`src/rtl/sdlc_tx_framer.sv`:
```
// Econet SDLC transmit framer: opening flags, LSB-first data with zero insertion,
// CRC-16/X.25 FCS and closing flags, plus host- or underrun-triggered aborts.
module sdlc_tx_framer #(
  parameter int OPEN_FLAGS  = 1,
  parameter int CLOSE_FLAGS = 1,
  parameter int ABORT_ONES  = 8
) (
  input  logic       netclk,
  input  logic       reset,
  input  logic [7:0] tx_byte,
  input  logic       tx_valid,
  input  logic       tx_last,
  output logic       tx_ready,
  input  logic       tx_abort,
  output logic       txdata,
  output logic       txen,
  output logic       busy,
  output logic       tx_done,
  output logic       underrun
);
  typedef enum logic [2:0] {IDLE, OPEN, DATA, FCS, CLOSE, ABORT} state_t;

  localparam logic [7:0] FLAG       = 8'h7E;
  localparam logic [3:0] OPEN_LAST  = 4'(OPEN_FLAGS - 1);
  localparam logic [3:0] CLOSE_LAST = 4'(CLOSE_FLAGS - 1);
  localparam logic [3:0] ABORT_LAST = 4'(ABORT_ONES - 1);

  // state and counters describe the bit currently on txdata
  state_t      state, state_n;
  logic [3:0]  bit_cnt, bit_n, unit_cnt, unit_n, bit_inc;
  logic [2:0]  ones, ones_n;
  logic [15:0] sr, sr_n, crc, crc_n;
  logic        sh_last, last_n;
  logic [7:0]  hold;
  logic        hold_last, hold_full;
  logic        line_n, en_n, done_n, urun_n, take, cnt_ones, crc_upd;
  logic        accept, avail, abort_go, src_last;
  logic [7:0]  src_byte;

  assign busy     = (state != IDLE);
  assign tx_ready = ~hold_full & ~tx_abort & (state != ABORT);
  assign accept   = tx_valid & tx_ready;
  // a byte arriving on the boundary cycle is forwarded straight to the shifter
  assign avail    = hold_full | accept;
  assign src_byte = hold_full ? hold : tx_byte;
  assign src_last = hold_full ? hold_last : tx_last;
  assign bit_inc  = bit_cnt + 4'd1;
  assign abort_go = tx_abort & (state inside {OPEN, DATA, FCS, CLOSE});

  always_ff @(posedge netclk or negedge reset) begin
    if (!reset) begin
      state     <= IDLE;
      bit_cnt   <= '0;
      unit_cnt  <= '0;
      ones      <= '0;
      sr        <= '0;
      crc       <= 16'hFFFF;
      sh_last   <= 1'b0;
      hold      <= '0;
      hold_last <= 1'b0;
      hold_full <= 1'b0;
      txdata    <= 1'b1;
      txen      <= 1'b0;
      tx_done   <= 1'b0;
      underrun  <= 1'b0;
    end else begin
      state    <= state_n;
      bit_cnt  <= bit_n;
      unit_cnt <= unit_n;
      ones     <= ones_n;
      sr       <= sr_n;
      crc      <= crc_n;
      sh_last  <= last_n;
      txdata   <= line_n;
      txen     <= en_n;
      tx_done  <= done_n;
      underrun <= urun_n;
      if (state_n == ABORT || take) begin
        hold_full <= 1'b0;
      end else if (accept) begin
        hold      <= tx_byte;
        hold_last <= tx_last;
        hold_full <= 1'b1;
      end
    end
  end

  always_comb begin
    state_n  = state;
    bit_n    = bit_cnt;
    unit_n   = unit_cnt;
    ones_n   = ones;
    sr_n     = sr;
    crc_n    = crc;
    last_n   = sh_last;
    line_n   = 1'b1;
    en_n     = 1'b1;
    done_n   = 1'b0;
    urun_n   = 1'b0;
    take     = 1'b0;
    cnt_ones = 1'b0;
    crc_upd  = 1'b0;
    case (state)
      IDLE: begin
        en_n   = 1'b0;
        crc_n  = 16'hFFFF;
        ones_n = '0;
        if (accept) begin
          state_n = OPEN; bit_n = '0; unit_n = '0;
          line_n  = FLAG[0]; en_n = 1'b1;
          sr_n    = {8'h00, tx_byte}; last_n = tx_last; take = 1'b1;
        end
      end
      OPEN: begin
        ones_n = '0;
        if (bit_cnt != 4'd7) begin
          bit_n = bit_inc; line_n = FLAG[bit_inc[2:0]];
        end else if (unit_cnt != OPEN_LAST) begin
          unit_n = unit_cnt + 4'd1; bit_n = '0; line_n = FLAG[0];
        end else begin
          state_n = DATA; bit_n = '0;
          line_n  = sr[0]; sr_n = sr >> 1; cnt_ones = 1'b1; crc_upd = 1'b1;
        end
      end
      DATA: begin
        if (ones == 3'd5) begin
          line_n = 1'b0; ones_n = '0;
        end else if (bit_cnt != 4'd7) begin
          bit_n  = bit_inc;
          line_n = sr[0]; sr_n = sr >> 1; cnt_ones = 1'b1; crc_upd = 1'b1;
        end else if (sh_last) begin
          state_n = FCS; bit_n = '0;
          line_n  = ~crc[0]; sr_n = {1'b0, ~crc[15:1]}; cnt_ones = 1'b1;
        end else if (avail) begin
          bit_n  = '0;
          line_n = src_byte[0]; sr_n = {9'h000, src_byte[7:1]};
          last_n = src_last; take = 1'b1; cnt_ones = 1'b1; crc_upd = 1'b1;
        end else begin
          state_n = ABORT; bit_n = '0; urun_n = 1'b1;
        end
      end
      FCS: begin
        if (ones == 3'd5) begin
          line_n = 1'b0; ones_n = '0;
        end else if (bit_cnt != 4'd15) begin
          bit_n = bit_inc; line_n = sr[0]; sr_n = sr >> 1; cnt_ones = 1'b1;
        end else begin
          state_n = CLOSE; bit_n = '0; unit_n = '0; line_n = FLAG[0]; ones_n = '0;
        end
      end
      CLOSE: begin
        crc_n  = 16'hFFFF;
        ones_n = '0;
        if (bit_cnt != 4'd7) begin
          bit_n = bit_inc; line_n = FLAG[bit_inc[2:0]];
        end else if (unit_cnt != CLOSE_LAST) begin
          unit_n = unit_cnt + 4'd1; bit_n = '0; line_n = FLAG[0];
        end else begin
          done_n = 1'b1;
          if (avail) begin
            state_n = OPEN; bit_n = '0; unit_n = '0; line_n = FLAG[0];
            sr_n = {8'h00, src_byte}; last_n = src_last; take = 1'b1;
          end else begin
            state_n = IDLE; en_n = 1'b0;
          end
        end
      end
      ABORT: begin
        crc_n  = 16'hFFFF;
        ones_n = '0;
        if (bit_cnt != ABORT_LAST) bit_n = bit_inc;
        else begin
          state_n = IDLE; en_n = 1'b0;
        end
      end
      default: state_n = IDLE;
    endcase

    if (cnt_ones) ones_n = line_n ? ones + 3'd1 : 3'd0;
    if (crc_upd)  crc_n  = {1'b0, crc[15:1]} ^ ((crc[0] ^ line_n) ? 16'h8408 : 16'h0000);

    // host abort overrides everything, including a byte offered this cycle
    if (abort_go) begin
      state_n = ABORT; bit_n = '0; line_n = 1'b1; en_n = 1'b1;
      done_n  = 1'b0; urun_n = 1'b0; take = 1'b0;
      crc_n   = 16'hFFFF; ones_n = '0;
    end
  end
endmodule

```
`config.mk`:
```
export PLATFORM = asap7
export DESIGN_NAME = sdlc_tx_framer
export DESIGN_NICKNAME = d
export VERILOG_FILES = /design/src/rtl/sdlc_tx_framer.sv
export SDC_FILE = /design/constraint.sdc
export NUM_CORES = 1
export LEC_CHECK = 0
export BUFFER_PORTS_ARGS = -buffer_cell BUFx2_ASAP7_75t_R
export CAP_MARGIN = 20
export CORE_ASPECT_RATIO = 0.8
export CORE_MARGIN = 0.75
export CORE_UTILIZATION = 50
export CORNER = WC
export DETAILED_ROUTE_END_ITERATION = 12
export PLACE_DENSITY_LB_ADDON = 0.3
export SLEW_MARGIN = 25
export SYNTH_ARGS = -nofsm -noshare
export SYNTH_HDL_FRONTEND = slang
export SYNTH_SLANG_ARGS = --single-unit
```
`constraint.sdc`:
```
# times in ps, capacitances in fF
create_clock -name netclk -period 936 [get_ports netclk]
set_clock_uncertainty 20 [all_clocks]
set_input_delay 234 -clock netclk [delete_from_list [all_inputs] [get_ports netclk]]
set_output_delay 234 -clock netclk [all_outputs]
set_load 3 [all_outputs]
```
Word level (Yosys, flattened, before mapping) --
Memories as Yosys holds them, arrays and structs flattened. Cells that the tools add are included.
Storage, ports and cells: register bits 61, memory bits (read-only) 8, input bits 13, output and inout bits 6, word-level logic and storage cells 199, memories 1
Operators by class: add/sub/neg operators 3, order comparisons 1, equal/unequal tests 31, multiplexer cells 117, bitwise operators 12, reductions and logical operators 20
Memory list:
- (name not given) | depth 8, width 1, rd ports 1, clocked after Yosys merged registers in 0, wr ports 0, line 155 | bit_n = bit_inc; line_n = FLAG[bit_inc[2:0]];
Operator list (count):
- $mux W16 | 16
- $pmux W16 S5 | 1
- $mux W4 | 16
- $mux W3 | 19
- $mux W1 | 54
- $pmux W4 S6 | 1
- $ne A2 B2 Y1 const B | 10
- $pmux W3 S6 | 1
- $pmux W4 S4 | 1
- $xor A15 B16 Y16 | 1
- $ne A3 B3 Y1 const B | 5
- $not A15 Y15 | 1
- $eq A3 B3 Y1 const B | 4
- $ne A4 B3 Y1 const B | 3
- $pmux W1 S3 | 4
- $reduce_bool A4 Y1 | 3
- $reduce_and A11 Y1 | 1
- $reduce_bool A5 Y1 | 2
- $pmux W3 S3 | 1
- $reduce_bool A3 Y1 | 3
- $add A4 B1 Y4 const B | 2
- $mux W8 | 1
- $reduce_and A8 Y1 | 1
- $reduce_and A7 Y1 | 1
- other kinds (24) | 32

Logic depth before layout (Yosys ltp) --
Gate-level depths: netlist of run 1.
depth after elaboration 15, depth in mapped cells 11, mapped depth without buffers 7

Least setup slack after synthesis of run 1 --
Ideal clock, no wire load.
path type input -> register, from in tx_abort, to reg sr[3], setup time 38.8 ps, data arrival time 580.7 ps, required time 877.2 ps, setup slack 296.5 ps, cell stages on the path 8, buffers on the path 1, cell sequence INVx3 > AND3x1 > NOR2x1 > AO221x1 > OR3x2 > BUFx6f > AO221x2 > OAI21x1
Between the ends: longest elaborated chain between the ends 7, elaborated cells on any way between the ends 9, classes of those cells eq/ne: 3; bitwise: 5; reduce/logical: 1
RTL lines:
- start: declaration | line 14 | input logic tx_abort,
- $not A1 Y1 (*) | line 41 | assign tx_ready = ~hold_full & ~tx_abort & (state != ABORT);
- $and A1 B1 Y1 (*) (2 in a row) | line 41
- $and A1 B1 Y1 (*) | line 42 | assign accept = tx_valid & tx_ready;
- $or A1 B1 Y1 | line 44 | assign avail = hold_full | accept;
- $ne A4 B3 Y1 (no source line) or $ne A2 B2 Y1 (tied branches)
- $reduce_and A11 Y1 (no source line) (*)
- end signal: assignment | line 71 | sr <= sr_n;
- end: declaration | line 32 | logic [15:0] sr, sr_n, crc, crc_n;
Every way passes the cells marked *; elsewhere a longest branch is shown, timed or not. A chain may end at the register's enable or synchronous reset.

Final worst setup path of run 1 --
from reg state[1], to out tx_ready
Between the ends: longest elaborated chain between the ends 2
RTL lines:
- start: declaration | line 29 | state_t state, state_n;
- start signal: assignment | line 67 | state <= state_n;
- $ne A3 B3 Y1 | line 41
- $and A1 B1 Y1 | line 41
- end: declaration | line 13 | output logic tx_ready,
No other way between the ends.

==> impl_metrics.prom, run 1 <==
# TYPE chip_impl_metric gauge
chip_impl_metric{name="final_hold_violations",unit=""} 0
chip_impl_metric{name="dp_cells",unit=""} 549
chip_impl_metric{name="finalInstanceArea",unit="um^2"} 64.3
chip_impl_metric{name="area_delta_synth_final",unit="%"} 9.21
chip_impl_metric{name="synth_warnings",unit=""} 1
chip_impl_metric{name="route.layer.m2.wl",unit="um"} 473
chip_impl_metric{name="layout_setup_ws",unit="ps"} 240
chip_impl_metric{name="finalWirelength",unit="um"} 1160
chip_impl_metric{name="pin_count_of_the_biggest_net_entering_global_routing",unit=""} 38
chip_impl_metric{name="synth_top_area_share",unit="%"} 38.6
chip_impl_metric{name="horiz_die_dim",unit="um"} 13.6
chip_impl_metric{name="die-area",unit="um^2"} 153
chip_impl_metric{name="layout-drive-gt1-share",unit="%"} 28.6
chip_impl_metric{name="ios",unit=""} 19
chip_impl_metric{name="slew_worst_pin",unit="ps"} 204
chip_impl_metric{name="drt_pre_antenna_iters",unit=""} 6
chip_impl_metric{name="post-cts-setup-buffer-count",unit=""} 0
chip_impl_metric{name="final_min_period_over_clock_period",unit="%"} 74.4
chip_impl_info{name="tritoncts",value="done"} 1
chip_impl_metric{name="vias_in_the_first_global_route",unit=""} 3653
chip_impl_info{name="min_path_type",value="register to register"} 1
chip_impl_metric{name="globalplace.congestion",unit=""} 0.587
chip_impl_metric{name="synth-seq-area-share",unit="%"} 38.6
chip_impl_metric{name="io_buffers",unit=""} 18
chip_impl_metric{name="drv.max_cap_violation_count",unit=""} 0
chip_impl_metric{name="critical_path.max_fanout",unit=""} 9
chip_impl_metric{name="finalNetCount",unit=""} 505
chip_impl_metric{name="cellPowerDensity",unit="mW/mm^2"} 5070
chip_impl_metric{name="synth_cell_type_count",unit=""} 47
chip_impl_info{name="synth_flop_cell",value="DFFASRHQNx1"} 1
chip_impl_info{name="outcome",value="finished clean"} 1
chip_impl_info{name="leading_cell_types_by_total_area_after_synthesis",value="DFFASRHQNx1 39%, OA21x2 5.9%, NAND2x1 5.1%, AO21x1 4.3%, NOR2x1 4.2%"} 1
chip_impl_metric{name="maxSlewViolCount",unit=""} 0
chip_impl_metric{name="cts_hold_buf",unit=""} 0
chip_impl_info{name="timing.setup.critical_path_class",value="register to output pin"} 1
chip_impl_metric{name="drc",unit=""} 0
chip_impl_metric{name="ctsHtreeMaxLevel",unit=""} 3
chip_impl_metric{name="detailedPlace.worstSlack",unit="ps"} 236
chip_impl_info{name="setup_repair_after_global_routing_missed_its_margin",value="false"} 1
chip_impl_metric{name="core_area",unit="um^2"} 114
chip_impl_metric{name="multi_input_comb_area",unit="um^2"} 30.9
chip_impl_metric{name="drt_iter0_markers",unit=""} 147
chip_impl_metric{name="area.sequential",unit="um^2"} 22.7
chip_impl_metric{name="worstSkewPairLatency",unit="ps"} 91
chip_impl_metric{name="cp.arrival",unit="ps"} 442
chip_impl_metric{name="n_antenna_cell",unit=""} 0
chip_impl_metric{name="m4_length",unit="um"} 131
chip_impl_metric{name="dpl-instance-area",unit="um^2"} 62.2
chip_impl_metric{name="grt_first_pass_wirelength",unit="um"} 1830
chip_impl_info{name="crit_path_start_kind",value="register"} 1
chip_impl_info{name="path_cells",value="INVx1, OR3x1, AND3x1, BUFx2"} 1
chip_impl_metric{name="post_synth_instance_area",unit="um^2"} 58.9
chip_impl_metric{name="finalSetupViolations",unit=""} 0
chip_impl_metric{name="hold_slack",unit="ps"} 68.8
chip_impl_info{name="worst_setup_path_end_kind",value="output pin"} 1
chip_impl_metric{name="floorplan.die.height",unit="um"} 11.2
chip_impl_metric{name="tritoncts.num_buffers",unit=""} 9
chip_impl_metric{name="cp_data_required_time",unit="ps"} 682
chip_impl_metric{name="antenna_viol_nets_final",unit=""} 0
chip_impl_info{name="cpMaxStageDelayCell",value="DFFASRHQNx1"} 1
chip_impl_metric{name="detailroute.wirelength.m3",unit="um"} 532
chip_impl_metric{name="synthesis.instances",unit=""} 424
chip_impl_metric{name="design_power_total",unit="uW"} 326
chip_impl_metric{name="grtUsageTotal",unit="%"} 9.58
chip_impl_metric{name="num_vias",unit=""} 4284
chip_impl_info{name="synth_top_cell_by_area",value="DFFASRHQNx1"} 1
chip_impl_metric{name="final_cell_count_no_fill",unit=""} 567
chip_impl_metric{name="asyncSetResetFlopFracSynth",unit="%"} 100
chip_impl_metric{name="route.detailed.vias_per_inst",unit=""} 7.56
chip_impl_metric{name="critical_path.max_stage_delay",unit="ps"} 129
chip_impl_metric{name="max-vdd-ir-drop",unit="V"} 0.00126
chip_impl_metric{name="fmax",unit="MHz"} 1440
chip_impl_info{name="cts_root_buffer",value="BUFx4"} 1
chip_impl_metric{name="finalSetupTns",unit="ps"} 0
chip_impl_metric{name="max-clock-path-buffers",unit=""} 2
chip_impl_metric{name="filler_cell_count",unit=""} 609
chip_impl_metric{name="power_leakage",unit="nW"} 614
chip_impl_metric{name="clock_input_transition_at_the_sequential_cells_of_the_worst_setup_and_hold_paths",unit="ps"} 31
chip_impl_metric{name="floorplan.rows",unit=""} 35
chip_impl_metric{name="min_period",unit="ps"} 696
chip_impl_metric{name="wl_per_cell",unit="um"} 2.04
chip_impl_metric{name="post_cts_resized",unit=""} 0
chip_impl_metric{name="starting_density",unit="%"} 51.5
chip_impl_metric{name="syn-mean-instance-area",unit="um^2"} 0.139
chip_impl_metric{name="post-dp-hpwl",unit="um"} 839
chip_impl_metric{name="clock-sinks",unit=""} 60
chip_impl_info{name="layout.cells.most_common_list",value="60 x DFFASRHQNx1, 60 x TIEHIx1, 42 x INVx1"} 1
chip_impl_metric{name="layout.core_utilization",unit="%"} 56.3
chip_impl_metric{name="gr-total-overflow",unit=""} 0
chip_impl_metric{name="synth-seq-cells",unit=""} 60
chip_impl_metric{name="slew_headroom",unit="%"} 36.2
==> state kept, by name (all words and copies together), names as in the netlist, 3 cells and up <==
name and flops:
ones 3, hold 8, unit_cnt 4, sr 15
bit_cnt 4, crc 16, state 3
==> final timing paths <==
kind / slack, ps / end / start / depth (start not counted)
max in group asynchronous: 561 / state[2]$_DFF_PN0_ / reset / 2
hold reg to reg: 69 / sr[3]$_DFFE_PN0P_ / sr[3]$_DFFE_PN0P_ / 1
min in group asynchronous: 149 / sr[11]$_DFFE_PN0P_ / reset / 1
setup / recovery: 240 / tx_ready / state[1]$_DFF_PN0_ / 4
setup reg to reg: 279 / crc[5]$_DFFE_PN1P_ / state[0]$_DFF_PN0_ / 6
hold / removal: 69 / sr[3]$_DFFE_PN0P_ / sr[3]$_DFFE_PN0P_ / 1
==> metal layers <==
| metal | global-route usage, % | up-vias | part of all wire [%] |
|---|---|---|---|
| M7 | 0 | - | 0 |
| M6 | 0 | 0 | 0 |
| M5 | 2.19 | 2 | 1.6 |
| M4 | 2.89 | 25 | 11 |
| M3 | 17.4 | 297 | 46 |
| M2 | 24.7 | 2383 | 41 |
| M1 | - | 1577 | - |
==> cells in the mapped netlist (3+ instances only) <==
| cell type | n |
|---|---|
| BUFx2 | 11 |
| DFFASRHQNx1 | 60 |
| INVx1 | 42 |
| AOI21x1 | 5 |
| OA211x2 | 13 |
| OR2x2 | 13 |
| AO221x1 | 9 |
| AO221x2 | 3 |
| OAI21x1 | 11 |
| AO21x1 | 29 |
| OA21x2 | 34 |
| OR3x1 | 14 |
| AO22x1 | 3 |
| BUFx6f | 9 |
| NAND2x1 | 34 |
| BUFx4f | 3 |
| AOI22x1 | 15 |
| AND2x2 | 14 |
| AOI211x1 | 5 |
| OR4x1 | 4 |
| AND3x1 | 20 |
| OR4x2 | 4 |
| OAI22x1 | 4 |
| BUFx3 | 4 |
| NOR2x1 | 28 |
| AO32x1 | 5 |
==> area by class of cell <==
| cell class | count | share of cell area [%] |
|---|---|---|
| Sequential cell | 60 | 35.4 |
| Timing Repair Buffer | 26 | 3.06 |
| Inverter | 45 | 3.24 |
| Tap cell | 70 | 3.17 |
| Clock inverter | 2 | 0.249 |
| Tie cell | 60 | 4.08 |
| Clock buffer | 14 | 2.72 |
| Multi-Input combinational cell | 290 | 48.1 |
==> worst max-delay path: cells and delay by family (launching register included) <==
kind | cells | cell delay (ps)
buf+inv | 2 | 111
simple gates | 2 | 110
flops | 1 | 129
==> cell families (layout without fill, tap and decap cells) <==
kind of cell | count (synthesis) | count (layout) | synth area share, %
AO/OA/AOI/OAI | 142 | 142 | 28.8
AND/OR/NAND/NOR | 146 | 146 | 23.2
buffers and inverters | 73 | 87 | 8.76
XOR/XNOR | 2 | 2 | 0.545
flip-flops | 60 | 60 | 38.6
other | 1 | 60 | 0.0743
==> power by group <==
group | total [mW] | leakage, nW | switching (mW) | internal, mW
Clock | 0.0490 | 33.4 | 0.0214 | 0.0276
Combinational | 0.178 | 427 | 0.0949 | 0.0828
Sequential | 0.0987 | 154 | 0.0181 | 0.0805
Note: power is estimated with default switching activity, not from simulation.
==> inputs of run 2 (changes only) <==
--- a/config.mk
+++ b/config.mk
@@ -5,6 +5,7 @@
 export SDC_FILE = /design/constraint.sdc
 export NUM_CORES = 1
 export LEC_CHECK = 0
+export ABC_AREA = 1
 export BUFFER_PORTS_ARGS = -buffer_cell BUFx2_ASAP7_75t_R
 export CAP_MARGIN = 20
 export CORE_ASPECT_RATIO = 0.8
==> constraint.sdc (replaced) <==
# times in ps, capacitances in fF
create_clock -name netclk -period 600 [get_ports netclk]
set_clock_uncertainty 20 [all_clocks]
set_input_delay 150 -clock netclk [delete_from_list [all_inputs] [get_ports netclk]]
set_output_delay 150 -clock netclk [all_outputs]
set_load 3 [all_outputs]
==> run 2 against run 1 <==
  * Worst hold slack got worse by 39 ps
  * Sequential power increased by 30%
  * Utilization up 2.4 points
  * Clock power is 49% higher
  * Register-to-register slack lost 270 ps
  * Synthesized area up 4.5%
  * First-iteration DRC count shrank 8.8%
  * Via count up 3.0%
  * Critical endpoint is now crc[10]$_DFFE_PN1P_
  * Largest cell class unchanged
==> impl_metrics.prom, run 2 <==
# TYPE chip_impl_metric gauge
chip_impl_metric{name="layout-drive-gt1-share",unit="%"} 21.8
chip_impl_metric{name="cellPowerDensity",unit="mW/mm^2"} 7460
chip_impl_info{name="synth_flop_cell",value="DFFASRHQNx1"} 1
chip_impl_metric{name="synth-seq-cells",unit=""} 60
chip_impl_metric{name="drv.max_cap_violation_count",unit=""} 0
chip_impl_metric{name="core_area",unit="um^2"} 120
chip_impl_metric{name="n_antenna_cell",unit=""} 0
chip_impl_metric{name="route.detailed.vias_per_inst",unit=""} 7.03
chip_impl_metric{name="maxSlewViolCount",unit=""} 0
chip_impl_metric{name="fmax",unit="MHz"} 1700
chip_impl_metric{name="cp.arrival",unit="ps"} 631
chip_impl_info{name="worst_setup_path_end_kind",value="register"} 1
chip_impl_metric{name="clock-sinks",unit=""} 60
chip_impl_metric{name="floorplan.rows",unit=""} 36
chip_impl_info{name="layout.cells.most_common_list",value="60 x DFFASRHQNx1, 60 x TIEHIx1, 51 x INVx1"} 1
chip_impl_metric{name="finalSetupTns",unit="ps"} 0
chip_impl_info{name="cpMaxStageDelayCell",value="DFFASRHQNx1"} 1
chip_impl_metric{name="grt_first_pass_wirelength",unit="um"} 1950
chip_impl_metric{name="die-area",unit="um^2"} 159
chip_impl_metric{name="antenna_viol_nets_final",unit=""} 0
chip_impl_metric{name="dp_cells",unit=""} 602
chip_impl_metric{name="slew_headroom",unit="%"} 49.4
chip_impl_metric{name="post_synth_instance_area",unit="um^2"} 61.6
chip_impl_metric{name="cp_data_required_time",unit="ps"} 641
chip_impl_info{name="timing.setup.critical_path_class",value="register to register"} 1
chip_impl_metric{name="route.layer.m2.wl",unit="um"} 478
chip_impl_info{name="min_path_type",value="input pin to async pin"} 1
chip_impl_metric{name="finalSetupViolations",unit=""} 0
chip_impl_info{name="path_cells",value="BUFx3, AND3x2, NOR2x2, BUFx2, OAI21x1, NOR2x1, NAND3x1, NOR3x1, NOR2x1, AOI21x1, AOI21x1"} 1
chip_impl_metric{name="clock_input_transition_at_the_sequential_cells_of_the_worst_setup_and_hold_paths",unit="ps"} 33
chip_impl_metric{name="floorplan.die.height",unit="um"} 11.4
chip_impl_info{name="cts_root_buffer",value="BUFx4"} 1
chip_impl_metric{name="multi_input_comb_area",unit="um^2"} 33.8
chip_impl_metric{name="slew_worst_pin",unit="ps"} 162
chip_impl_info{name="outcome",value="finished clean"} 1
chip_impl_metric{name="synth_warnings",unit=""} 1
chip_impl_metric{name="final_min_period_over_clock_period",unit="%"} 98.2
chip_impl_info{name="yosysMostFrequentCell",value="DFFASRHQNx1"} 1
chip_impl_metric{name="gr-total-overflow",unit=""} 0
chip_impl_metric{name="finalWirelength",unit="um"} 1190
chip_impl_metric{name="detailroute.wirelength.m3",unit="um"} 552
chip_impl_metric{name="ctsHtreeMaxLevel",unit=""} 3
chip_impl_info{name="tritoncts",value="done"} 1
chip_impl_metric{name="max-clock-path-buffers",unit=""} 2
chip_impl_info{name="crit_path_start_kind",value="register"} 1
chip_impl_metric{name="post-dp-hpwl",unit="um"} 927
chip_impl_metric{name="finalNetCount",unit=""} 564
chip_impl_metric{name="grtUsageTotal",unit="%"} 9.48
chip_impl_metric{name="vias_in_the_first_global_route",unit=""} 3971
chip_impl_metric{name="starting_density",unit="%"} 51.2
chip_impl_metric{name="synth-seq-area-share",unit="%"} 36.9
chip_impl_metric{name="pin_count_of_the_biggest_net_entering_global_routing",unit=""} 21
chip_impl_metric{name="synth_top_area_share",unit="%"} 36.9
chip_impl_metric{name="filler_cell_count",unit=""} 648
chip_impl_metric{name="drt_pre_antenna_iters",unit=""} 4
chip_impl_metric{name="worst-path-buf-inv",unit=""} 2
chip_impl_metric{name="horiz_die_dim",unit="um"} 13.9
chip_impl_metric{name="wl_per_cell",unit="um"} 1.90
chip_impl_metric{name="m4_length",unit="um"} 138
chip_impl_metric{name="drc",unit=""} 0
chip_impl_metric{name="asyncSetResetFlopFracSynth",unit="%"} 100
chip_impl_metric{name="num_vias",unit=""} 4414
chip_impl_metric{name="io_buffers",unit=""} 18
chip_impl_info{name="largest-register",value="crc"} 1
chip_impl_metric{name="min_period",unit="ps"} 589
chip_impl_metric{name="max-vdd-ir-drop",unit="V"} 0.00216
chip_impl_metric{name="critical_path.max_stage_delay",unit="ps"} 126
chip_impl_metric{name="final_hold_violations",unit=""} 0
chip_impl_metric{name="synth_cell_type_count",unit=""} 40
chip_impl_metric{name="finalInstanceArea",unit="um^2"} 70.5
chip_impl_metric{name="synthesis.instances",unit=""} 449
chip_impl_metric{name="area.sequential",unit="um^2"} 22.7
chip_impl_metric{name="cts_hold_buf",unit=""} 0
chip_impl_info{name="path_delay_family",value="simple AND/OR/NAND/NOR gates"} 1
chip_impl_info{name="leading_cell_types_by_total_area_after_synthesis",value="DFFASRHQNx1 37%, OAI21x1 9.5%, NAND2x1 7.0%, NOR2x1 5.8%, AO21x1 5.4%"} 1
chip_impl_metric{name="final_cell_count_no_fill",unit=""} 628
chip_impl_info{name="reg_top3",value="crc (16), sr (15), hold (8)"} 1
chip_impl_metric{name="worstSkewPairLatency",unit="ps"} 92
chip_impl_metric{name="power_leakage",unit="nW"} 680
chip_impl_info{name="yosys-top-cells-count",value="60 x DFFASRHQNx1, 51 x INVx1, 50 x OAI21x1, 49 x NAND2x1, 41 x NOR2x1"} 1
chip_impl_metric{name="layout.core_utilization",unit="%"} 58.6
chip_impl_info{name="synth_top_cell_by_area",value="DFFASRHQNx1"} 1
chip_impl_metric{name="drt_iter0_markers",unit=""} 134
chip_impl_metric{name="number_of_flip_flops_under_the_largest_register_name",unit=""} 16
chip_impl_metric{name="critical_path.max_fanout",unit=""} 9
chip_impl_metric{name="dpl-instance-area",unit="um^2"} 67.8
chip_impl_metric{name="tritoncts.num_buffers",unit=""} 9
chip_impl_metric{name="ios",unit=""} 19
chip_impl_metric{name="globalplace.congestion",unit=""} 0.584
chip_impl_metric{name="area_delta_synth_final",unit="%"} 14.5
chip_impl_metric{name="syn-mean-instance-area",unit="um^2"} 0.137
run 2: changes by cell type in the layout (fill, tap and decap cells not counted), sizes merged, moves of 8 or more:
cell,previous run,this run
OR3,15,5
OR2,13,2
BUF,40,67
OA211,13,4
OAI21,11,50
AO221,12,0
NAND2,35,52
AND3,22,9
OA21,34,8
AOI21,5,13
NOR2,28,44
NAND3,1,12
INV,47,62
AO21,29,38
run 2: worst paths after layout:
path | from | to | slack (ps) | depth (start not counted)
setup / recovery | state[1]$_DFF_PN0_ | crc[10]$_DFFE_PN1P_ | 11 | 11
hold / removal | reset | ones[2]$_DFFE_PN0P_ | 30 | 1
setup reg to reg | state[1]$_DFF_PN0_ | crc[10]$_DFFE_PN1P_ | 11 | 11
hold reg to reg | ones[2]$_DFFE_PN0P_ | ones[2]$_DFFE_PN0P_ | 64 | 1
max in group asynchronous | reset | crc[1]$_DFFE_PN1P_ | 398 | 3
min in group netclk | ones[2]$_DFFE_PN0P_ | ones[2]$_DFFE_PN0P_ | 64 | 1
run 2: cell families after synthesis:
kind of cell	after synthesis	share of synthesized area [%]
buf+inv	81	8.24
xor+xnor	3	0.782
other cells	1	0.0711
compound gates	157	30.3
simple gates	147	23.7
flops	60	36.9
run 2: area by class of cell:
class                           count  share of cell area, %
Clock buffer                       12                   1.99
Clock inverter                      4                  0.517
Inverter                           58                   3.93
Multi-Input combinational cell    307                   48.0
Sequential cell                    60                   32.3
Tap cell                           72                   2.98
Tie cell                           60                   3.72
Timing Repair Buffer               55                   6.64
run 2: stage by stage:
step	hold slack (ps)	worst slack, ps	total power, mW
final	30.2	10.5	0.526
after global routing	24.9	-2.35	0.548
after CTS	29.0	0.922	0.520
after detailed placement	62.4	-3.90	0.447
after global placement	64.5	-7.24	0.442
after floorplan	59.8	1.63	0.416
run 2: metal layers:
layer / global-route usage (%) / vias up / part of all wire (%)
M6: 0 / 0 / 0
M3: 17.2 / 272 / 46
M7: 0 / - / 0
M4: 2.77 / 30 / 12
M5: 2.21 / 0 / 1.8
M1: - / 1669 / -
M2: 24.6 / 2443 / 40
run 2: timing repair:
action                     CTS  global route
setup endpoints to repair    6            37
resized for setup            2             4
hold endpoints to repair     0             0
gates cloned                 0             0
setup buffers                0            10
pin swaps                    1             4
run 2: power by group:
group	switching (mW)	internal [mW]	leakage, nW	total, mW
clock network	0.0369	0.0362	30.3	0.0731
registers	0.0163	0.112	143	0.128
logic	0.206	0.118	506	0.325
==> inputs of run 3 (changes only) <==
--- a/config.mk
+++ b/config.mk
@@ -9,7 +9,7 @@
 export BUFFER_PORTS_ARGS = -buffer_cell BUFx2_ASAP7_75t_R
 export CAP_MARGIN = 20
 export CORE_ASPECT_RATIO = 0.8
-export CORE_MARGIN = 0.75
+export CORE_MARGIN = 1
 export CORE_UTILIZATION = 50
 export CORNER = WC
 export DETAILED_ROUTE_END_ITERATION = 12
==> run 3 against run 2 <==
  * Count of clock-buffer cells in the layout decreased by 1
  * Maximum frequency about the same
  * Global-route usage shrank 0.82 points
  * Non-clock buffer count fell by 5
  * Worst hold slack improved by 2.3 ps
  * Final area decreased by 0.58%
  * Power fell by 1.9%
  * Critical path type unchanged
  * Critical endpoint is now hold[2]$_DFFE_PN0P_
  * Highest routed layer unchanged
==> impl_metrics.prom, run 3 (synthesis gave the netlist of run 2 again) <==
# TYPE chip_impl_metric gauge
chip_impl_info{name="outcome",value="finished clean"} 1
chip_impl_metric{name="detailedPlace.worstSlack",unit="ps"} 10.5
chip_impl_metric{name="ctsHtreeMaxLevel",unit=""} 3
chip_impl_metric{name="cp_data_required_time",unit="ps"} 641
chip_impl_metric{name="area.sequential",unit="um^2"} 22.7
chip_impl_metric{name="finalNetCount",unit=""} 559
chip_impl_metric{name="fmax",unit="MHz"} 1700
chip_impl_metric{name="grt_first_pass_wirelength",unit="um"} 1890
chip_impl_metric{name="worstSkewPairLatency",unit="ps"} 91
chip_impl_metric{name="multi_input_comb_area",unit="um^2"} 33.9
chip_impl_metric{name="cp.arrival",unit="ps"} 630
chip_impl_metric{name="drt_pre_antenna_iters",unit=""} 4
chip_impl_metric{name="cts_hold_buf",unit=""} 0
chip_impl_metric{name="r2r_worst_path_depth",unit=""} 11
chip_impl_metric{name="final_min_period_over_clock_period",unit="%"} 98.3
chip_impl_metric{name="hold_slack",unit="ps"} 32.4
chip_impl_metric{name="grtUsageTotal",unit="%"} 8.66
chip_impl_metric{name="drc",unit=""} 0
chip_impl_metric{name="slew_headroom",unit="%"} 51.0
chip_impl_metric{name="clock_input_transition_at_the_sequential_cells_of_the_worst_setup_and_hold_paths",unit="ps"} 33
chip_impl_metric{name="finalSetupViolations",unit=""} 0
chip_impl_metric{name="max-vdd-ir-drop",unit="V"} 0.00205
chip_impl_info{name="worst_r2r_endpoint",value="hold[2]$_DFFE_PN0P_"} 1
chip_impl_metric{name="die-area",unit="um^2"} 172
chip_impl_metric{name="area_delta_synth_final",unit="%"} 13.9
chip_impl_metric{name="globalplace.congestion",unit=""} 0.599
chip_impl_metric{name="maxSlewViolCount",unit=""} 0
chip_impl_metric{name="gr-total-overflow",unit=""} 0
chip_impl_metric{name="r2r_setup_slack",unit="ps"} 10
chip_impl_metric{name="min_period",unit="ps"} 590
chip_impl_metric{name="core_area",unit="um^2"} 120
chip_impl_metric{name="floorplan.die.height",unit="um"} 11.9
chip_impl_metric{name="pin_count_of_the_biggest_net_entering_global_routing",unit=""} 46
chip_impl_metric{name="max-clock-path-buffers",unit=""} 2
chip_impl_metric{name="horiz_die_dim",unit="um"} 14.4
chip_impl_metric{name="ios",unit=""} 19
chip_impl_metric{name="layout-drive-gt1-share",unit="%"} 21.1
chip_impl_info{name="reg_top3",value="crc (16), sr (15), hold (8)"} 1
chip_impl_metric{name="vias_in_the_first_global_route",unit=""} 3765
chip_impl_metric{name="floorplan.rows",unit=""} 36
chip_impl_metric{name="power_leakage",unit="nW"} 671
chip_impl_info{name="cts_root_buffer",value="BUFx4"} 1
chip_impl_metric{name="finalWirelength",unit="um"} 1180
chip_impl_metric{name="drv.max_cap_violation_count",unit=""} 0
chip_impl_metric{name="filler_cell_count",unit=""} 630
chip_impl_info{name="timing.setup.critical_path_class",value="register to register"} 1
chip_impl_info{name="crit_path_start_kind",value="register"} 1
chip_impl_metric{name="cellPowerDensity",unit="mW/mm^2"} 7360
chip_impl_metric{name="route.detailed.vias_per_inst",unit=""} 7.01
chip_impl_metric{name="number_of_flip_flops_under_the_largest_register_name",unit=""} 16
chip_impl_metric{name="critical_path.max_fanout",unit=""} 19
chip_impl_metric{name="final_hold_violations",unit=""} 0
chip_impl_metric{name="post-dp-hpwl",unit="um"} 919
chip_impl_metric{name="tritoncts.num_buffers",unit=""} 9
chip_impl_metric{name="starting_density",unit="%"} 51.2
chip_impl_metric{name="drt_iter0_markers",unit=""} 92
chip_impl_info{name="worst_setup_path_end_kind",value="register"} 1
chip_impl_metric{name="wl_per_cell",unit="um"} 1.90
chip_impl_metric{name="clock-sinks",unit=""} 60
chip_impl_metric{name="layout_setup_ws",unit="ps"} 10.5
chip_impl_info{name="largest-register",value="crc"} 1
chip_impl_metric{name="num_vias",unit=""} 4368
chip_impl_metric{name="antenna_viol_nets_final",unit=""} 0
chip_impl_metric{name="io_buffers",unit=""} 18
chip_impl_info{name="start_of_the_worst_register_to_register_path",value="state[1]$_DFF_PN0_"} 1
chip_impl_info{name="tritoncts",value="done"} 1
chip_impl_metric{name="slew_worst_pin",unit="ps"} 157
chip_impl_info{name="layout.cells.most_common_list",value="60 x DFFASRHQNx1, 60 x TIEHIx1, 51 x INVx1"} 1
chip_impl_metric{name="n_antenna_cell",unit=""} 0
chip_impl_info{name="min_path_type",value="input pin to async pin"} 1
## run 3: cell type report
class,instances,area share (%)
multi-input combinational,307,48.3
tie,60,3.74
timing repair buffer,50,6.22
clock inverter,5,0.603
clock buffer,11,1.71
sequential,60,32.5
tap,72,3.00
inverter,58,3.95
## run 3: how the worst max path moves through the flow
stage / startpoint / end / cells after the start
after floorplan: state[0]$_DFF_PN0_ / sr[0]$_DFFE_PN0P_ / 13
after global placement: state[2]$_DFF_PN0_ / hold[1]$_DFFE_PN0P_ / 11
after detailed placement: state[1]$_DFF_PN0_ / hold[2]$_DFFE_PN0P_ / 12
after CTS: state[1]$_DFF_PN0_ / hold[2]$_DFFE_PN0P_ / 12
after global routing: state[1]$_DFF_PN0_ / hold[1]$_DFFE_PN0P_ / 11
final: state[1]$_DFF_PN0_ / hold[2]$_DFFE_PN0P_ / 11
## run 3: power breakdown
group	internal, mW	switching [mW]	leakage (nW)
sequential	0.112	0.0160	143
clock	0.0311	0.0363	26.8
combinational	0.116	0.204	501
## run 3: what timing repair did
action | CTS | global route
setup endpoints to repair | 0 | 9
setup buffers | 0 | 4
resized for setup | 0 | 5
## run 3: per-layer routing
| layer | wire (um) | track usage, % |
|---|---|---|
| M2 | 491 | 22.8 |
| M3 | 531 | 15.2 |
| M4 | 134 | 2.59 |
| M5 | 24 | 1.92 |
| M6 | 0 | 0 |
| M7 | 0 | 0 |
## run 3: through the flow
stage / cell area, um^2 / std cells / utilization [%] / power [mW] / TNS, ps
after floorplan: 64.1 / 508 / - / 0.416 / 0
after global placement: 67.4 / 601 / 56.1 / 0.443 / 0
after detailed placement: 67.4 / 601 / 56.1 / 0.446 / 0
after CTS: 69.1 / 617 / 57.4 / 0.513 / 0
after global routing: 70.1 / 623 / 58.3 / 0.537 / -8.51
final: 70.1 / 623 / 58.3 / 0.516 / 0
## run 3: critical path, cell delays in order (launching register included)
cell and delay (ps):
DFFASRHQNx1 123, BUFx2 50, AND3x4 55, NOR2x2 20
AO21x2 51, NAND2x1 43, NOR2x1 40, NAND3x2 28
AOI21x1 21, BUFx6f 43, AO21x1 42, NAND2x1 17
